==> src/rtl/intt_gs_butterfly.sv <==
// Gentleman-Sande inverse-NTT butterfly for Dilithium (q = 8380417).
// Three register stages: add/sub, multiply, modular reduction; valid/ready on both sides.
module intt_gs_butterfly #(
  parameter int unsigned W     = 23,
  parameter int unsigned Q     = 8380417,
  parameter int unsigned TAG_W = 8
) (
  input  logic             clk,
  input  logic             rst_n,
  input  logic             in_valid,
  output logic             in_ready,
  input  logic [W-1:0]     in_a,
  input  logic [W-1:0]     in_b,
  input  logic [W-1:0]     in_zeta,
  input  logic [TAG_W-1:0] in_tag,
  output logic             out_valid,
  input  logic             out_ready,
  output logic [W-1:0]     out_u,
  output logic [W-1:0]     out_v,
  output logic [TAG_W-1:0] out_tag,
  output logic             out_err,
  output logic             err_sticky,
  output logic             busy
);

  localparam logic [W-1:0] Q_W = W'(Q);

  // Folds a 46-bit product three times using 2^23 == 2^13 - 1 (mod q), then one conditional subtract.
  function automatic logic [22:0] mod_q(input logic [45:0] p);
    logic [36:0] f1;
    logic [27:0] f2;
    logic [23:0] f3;
    f1 = {14'd0, p[22:0]} + {1'b0, p[45:23], 13'd0} - {14'd0, p[45:23]};
    f2 = {5'd0, f1[22:0]} + {1'b0, f1[36:23], 13'd0} - {14'd0, f1[36:23]};
    f3 = {1'b0, f2[22:0]} + {6'd0, f2[27:23], 13'd0} - {19'd0, f2[27:23]};
    if (f3 >= 24'd8380417) begin
      f3 = f3 - 24'd8380417;
    end else begin
      f3 = f3;
    end
    return f3[22:0];
  endfunction

  logic             adv_s;
  logic             range_err_s;
  logic [W:0]       sum_s;
  logic [W:0]       diff_s;
  logic [W-1:0]     u_next_s;
  logic [W-1:0]     d_next_s;

  logic             s1_valid_r, s2_valid_r, s3_valid_r;
  logic [W-1:0]     s1_u_r, s1_d_r, s1_zeta_r, s2_u_r;
  logic [TAG_W-1:0] s1_tag_r, s2_tag_r;
  logic             s1_err_r, s2_err_r;
  logic [2*W-1:0]   s2_p_r;

  assign adv_s     = !s3_valid_r || out_ready;
  assign in_ready  = adv_s;
  assign out_valid = s3_valid_r;
  assign busy      = s1_valid_r || s2_valid_r || s3_valid_r;

  // First-stage arithmetic: one correction each for the sum and the difference; bad operands force zeros.
  always_comb begin
    range_err_s = (in_a >= Q_W) || (in_b >= Q_W) || (in_zeta >= Q_W);
    sum_s       = {1'b0, in_a} + {1'b0, in_b};
    diff_s      = {1'b0, in_a} - {1'b0, in_b};
    u_next_s    = sum_s[W-1:0];
    d_next_s    = diff_s[W-1:0];
    if (range_err_s) begin
      u_next_s = '0;
      d_next_s = '0;
    end else begin
      if (sum_s >= {1'b0, Q_W}) begin
        u_next_s = W'(sum_s - {1'b0, Q_W});
      end else begin
        u_next_s = sum_s[W-1:0];
      end
      if (diff_s[W]) begin
        d_next_s = diff_s[W-1:0] + Q_W;
      end else begin
        d_next_s = diff_s[W-1:0];
      end
    end
  end

  // Pipeline registers; every stage moves together so bubbles keep their slots.
  always_ff @(posedge clk or negedge rst_n) begin
    if (!rst_n) begin
      s1_valid_r <= 1'b0;
      s1_u_r     <= '0;
      s1_d_r     <= '0;
      s1_zeta_r  <= '0;
      s1_tag_r   <= '0;
      s1_err_r   <= 1'b0;
      s2_valid_r <= 1'b0;
      s2_u_r     <= '0;
      s2_p_r     <= '0;
      s2_tag_r   <= '0;
      s2_err_r   <= 1'b0;
      s3_valid_r <= 1'b0;
      out_u      <= '0;
      out_v      <= '0;
      out_tag    <= '0;
      out_err    <= 1'b0;
    end else if (adv_s) begin
      s1_valid_r <= in_valid;
      s1_u_r     <= u_next_s;
      s1_d_r     <= d_next_s;
      s1_zeta_r  <= in_zeta;
      s1_tag_r   <= in_tag;
      s1_err_r   <= range_err_s;
      s2_valid_r <= s1_valid_r;
      s2_u_r     <= s1_u_r;
      s2_p_r     <= s1_d_r * s1_zeta_r;
      s2_tag_r   <= s1_tag_r;
      s2_err_r   <= s1_err_r;
      s3_valid_r <= s2_valid_r;
      out_u      <= s2_u_r;
      out_v      <= mod_q(s2_p_r);
      out_tag    <= s2_tag_r;
      out_err    <= s2_err_r;
    end else begin
      s1_valid_r <= s1_valid_r;
      s2_valid_r <= s2_valid_r;
      s3_valid_r <= s3_valid_r;
    end
  end

  // Sticky error flag, set when an errored beat actually leaves the block.
  always_ff @(posedge clk or negedge rst_n) begin
    if (!rst_n) begin
      err_sticky <= 1'b0;
    end else if (s3_valid_r && out_ready && out_err) begin
      err_sticky <= 1'b1;
    end else begin
      err_sticky <= err_sticky;
    end
  end

endmodule

==> config.mk <==
export PLATFORM = ihp-sg13g2
export DESIGN_NAME = intt_gs_butterfly
export DESIGN_NICKNAME = d
export VERILOG_FILES = /design/src/rtl/intt_gs_butterfly.sv
export SDC_FILE = /design/constraint.sdc
export NUM_CORES = 2
export LEC_CHECK = 0
export ABC_AREA = 1
export BUFFER_PORTS_ARGS = -buffer_cell sg13g2_buf_1
export CORE_MARGIN = 20
export CORE_UTILIZATION = 40
export CTS_CLUSTER_SIZE = 7
export DETAILED_ROUTE_END_ITERATION = 8
export PLACE_DENSITY_LB_ADDON = 0.05
export SETUP_SLACK_MARGIN = 0.15
export SLEW_MARGIN = 40
export SYNTH_ARGS = -nofsm -noshare
export SYNTH_HDL_FRONTEND = slang
export SYNTH_SLANG_ARGS = --single-unit
==> constraint.sdc <==
create_clock -name clk -period 5 [get_ports clk]
set_input_delay 0.25 -clock clk [delete_from_list [all_inputs] [get_ports clk]]
set_output_delay 0.25 -clock clk [all_outputs]
set_load 0.02 [all_outputs]
==> impl_metrics.ini <==
[drt]
via_per_inst = 5.142
ant_nets = 0
wl_microns = 148200
drc = 0
drt_iter0_drc = 1496
first_pass_iters = 5
wl_per_cell_microns = 20.61
vias = 36970

[synthesis]
syn_inst = 5405
yosysSeqAreaShare = 0.1709
syn_nets = 5486
syn_avg_cell_area_sq_um = 11.40
ys_warn_count = 1
synth-seq-cells = 215
synth_area_sq_um = 61630
synth.distinct_cells = 37
ys.flop_type = dfrbpq_1

[sta]
maxSlewHeadroom = 0.7648
slew_violations = 0
drv_fanout = 0
skew_ns = 0.02746
finalSetupViolations = 44
fmax_mhz = 166.8
tns_ns = -32.25
min_period_over_period = 1.199
tightest_slew_ns = 0.5898
hold_violations = 0
worst_slack_ns = -0.9943
rsz0062_at_grt = yes
timing.hold.ws_ns = 0.1581
fin_crit_ns = 5.994

[global_routing]
use_metal3 = 0.1621
grt_max_degree = 9
first_global_vias = 35970
grt_pass1_wl_microns = 224900
overflow = 0
top_usage_layer = Metal2
grt_use_total = 0.09856
antenna_found_initial = 1
grt_util_metal2 = 0.2371
metal4_usage = 0.002379

[floorplanning]
num_rows = 103
dieHeight_microns = 432.5
taps = 0
die_area_sq_um = 187100
ios = 140
initial_core_util = 0.4037
core_area_sq_um = 152700
die_w_microns = 432.5

[placement]
place_ws_ns = -0.5822
port-buffer-count = 139
place_congestion = 0.4787
hpwl_microns = 120700

[run]
cap_violations = 0

[clock_tree]
insertion_delay_ns = 0.29
cts_made_buffers = 40
cts.sinks = 215
cts-root-buf = buf_16
clk_transition_reported_paths_ns = 0.03
cts_tree = done
htreeDepth = 3
cts_buffer_depth = 3
cts_hold_buf = 0

[finish]
layout-drive-gt1-share = 0.05285
syn2layout_area_growth_pct = 22.51
layout_commonest_cell = buf_1
finalNetCount = 7270
final_cell_mix = 1896 x buf_1, 995 x nand2_1, 635 x xor2_1
antenna_cells = 0

[critical_path]
worst_path_most_repeated_cell = buf_1
worstSetupEndpointType = register
critPathKind = register to register
max_stage_delay_ns = 0.19
slowest_stage = dfrbpq_2
start_kind = register
worstPathArrival_ns = 6.16
crit_fanout = 3
cp.required_ns = 5.17

[run_status]
run_status = finished with violations
violations = setup timing

[worst_hold_path]
hp-class = input port to register
-- final cells by class --
| cell class | count | area [sq um] |
|---|---|---|
| Clock inverter | 2 | 10.89 |
| Clock buffer | 41 | 1860 |
| Sequential cell | 215 | 10550 |
| Fill cell | 9808 | 77170 |
| Multi-Input combinational cell | 4362 | 45080 |
| Timing Repair Buffer | 1986 | 14800 |
| Inverter | 584 | 3210 |
-- what timing repair did --
item                       in CTS  in global routing
gates resized for setup        24                 76
pin swaps                      43                 98
setup buffers                 342                173
setup endpoints to repair      37                 68
-- registers in the layout (all words and copies together), names as in the netlist, 8 cells and up --
| name | count |
|---|---|
| s2_tag_r | 8 |
| out_v | 23 |
| out_tag | 8 |
| s1_u_r | 23 |
| s1_zeta_r | 23 |
| s1_d_r | 23 |
| s2_p_r | 46 |
| out_u | 23 |
| s2_u_r | 23 |
| s1_tag_r | 8 |
-- metrics by stage --
| step | std cells | area (sq um) | util |
|---|---|---|---|
| after floorplan | 5405 | 61700 | - |
| after global placement | 6632 | 69530 | 0.4554 |
| after detailed placement | 6632 | 69530 | 0.4554 |
| after CTS | 7017 | 73970 | 0.4844 |
| after global routing | 7190 | 75510 | 0.4946 |
| final | 7190 | 75510 | 0.4946 |
-- synthesized netlist by cell type (28+ instances only) --
library cell  count  area, sq um
a21o_1          108         1372
a21oi_1         355         3221
a22oi_1          43        466.5
and2_1          100        907.2
buf_1           178         1292
buf_8            28        660.4
dfrbpq_1        215        10530
inv_1           581         3162
mux2_1           68         1234
nand2_1        1020         7403
nand2_2         138         1502
nand2b_1        180         1633
nand3_1         136         1234
nor2_1          503         3651
nor2b_1         194         1760
o21ai_1         219         1987
xnor2_1         543         7882
xor2_1          635         9217
-- metal layers --
metal   part of all wire  routed length [microns]
Metal2              0.53                    79110
Metal3              0.43                    64000
Metal4             0.034                     5018
Metal5           0.00056                       83
-- path summary, 6_finish.rpt --
check                      slack (ns)  depth (start not counted)         from             to
hold reg to reg                  0.28                          1   err_sticky     err_sticky
min in group asynchronous        0.51                          2        rst_n      out_v[16]
setup reg to reg                -0.99                         75    s2_p_r[1]      out_v[12]
setup / recovery                -0.99                         75    s2_p_r[1]      out_v[12]
max in group asynchronous        3.47                          6        rst_n    s2_tag_r[4]
hold / removal                   0.16                          3  in_zeta[22]  s1_zeta_r[22]
-- worst max-delay path, delay by kind of cell (launching register included) --
kind / cells / cell delay [ns]
XOR/XNOR: 4 / 0.56
buffers and inverters: 56 / 3.91
flip-flops: 1 / 0.19
AND/OR/NAND/NOR: 15 / 1.21
-- kinds of logic (layout without fill, tap and decap cells) --
| group | after synthesis | count (layout) | synth area share |
|---|---|---|---|
| AOI/OAI and AO/OA | 733 | 733 | 0.1162 |
| xor gates and xnor gates | 1178 | 1178 | 0.2774 |
| buffers and inverters | 828 | 2613 | 0.1015 |
| DFF | 215 | 215 | 0.1709 |
| muxes | 68 | 68 | 0.02002 |
| and+or+nand+nor | 2383 | 2383 | 0.3139 |
Power is left out: the tool's default activity adds up to more than one toggle a clock period on the data nets, which glitch-free logic cannot reach.
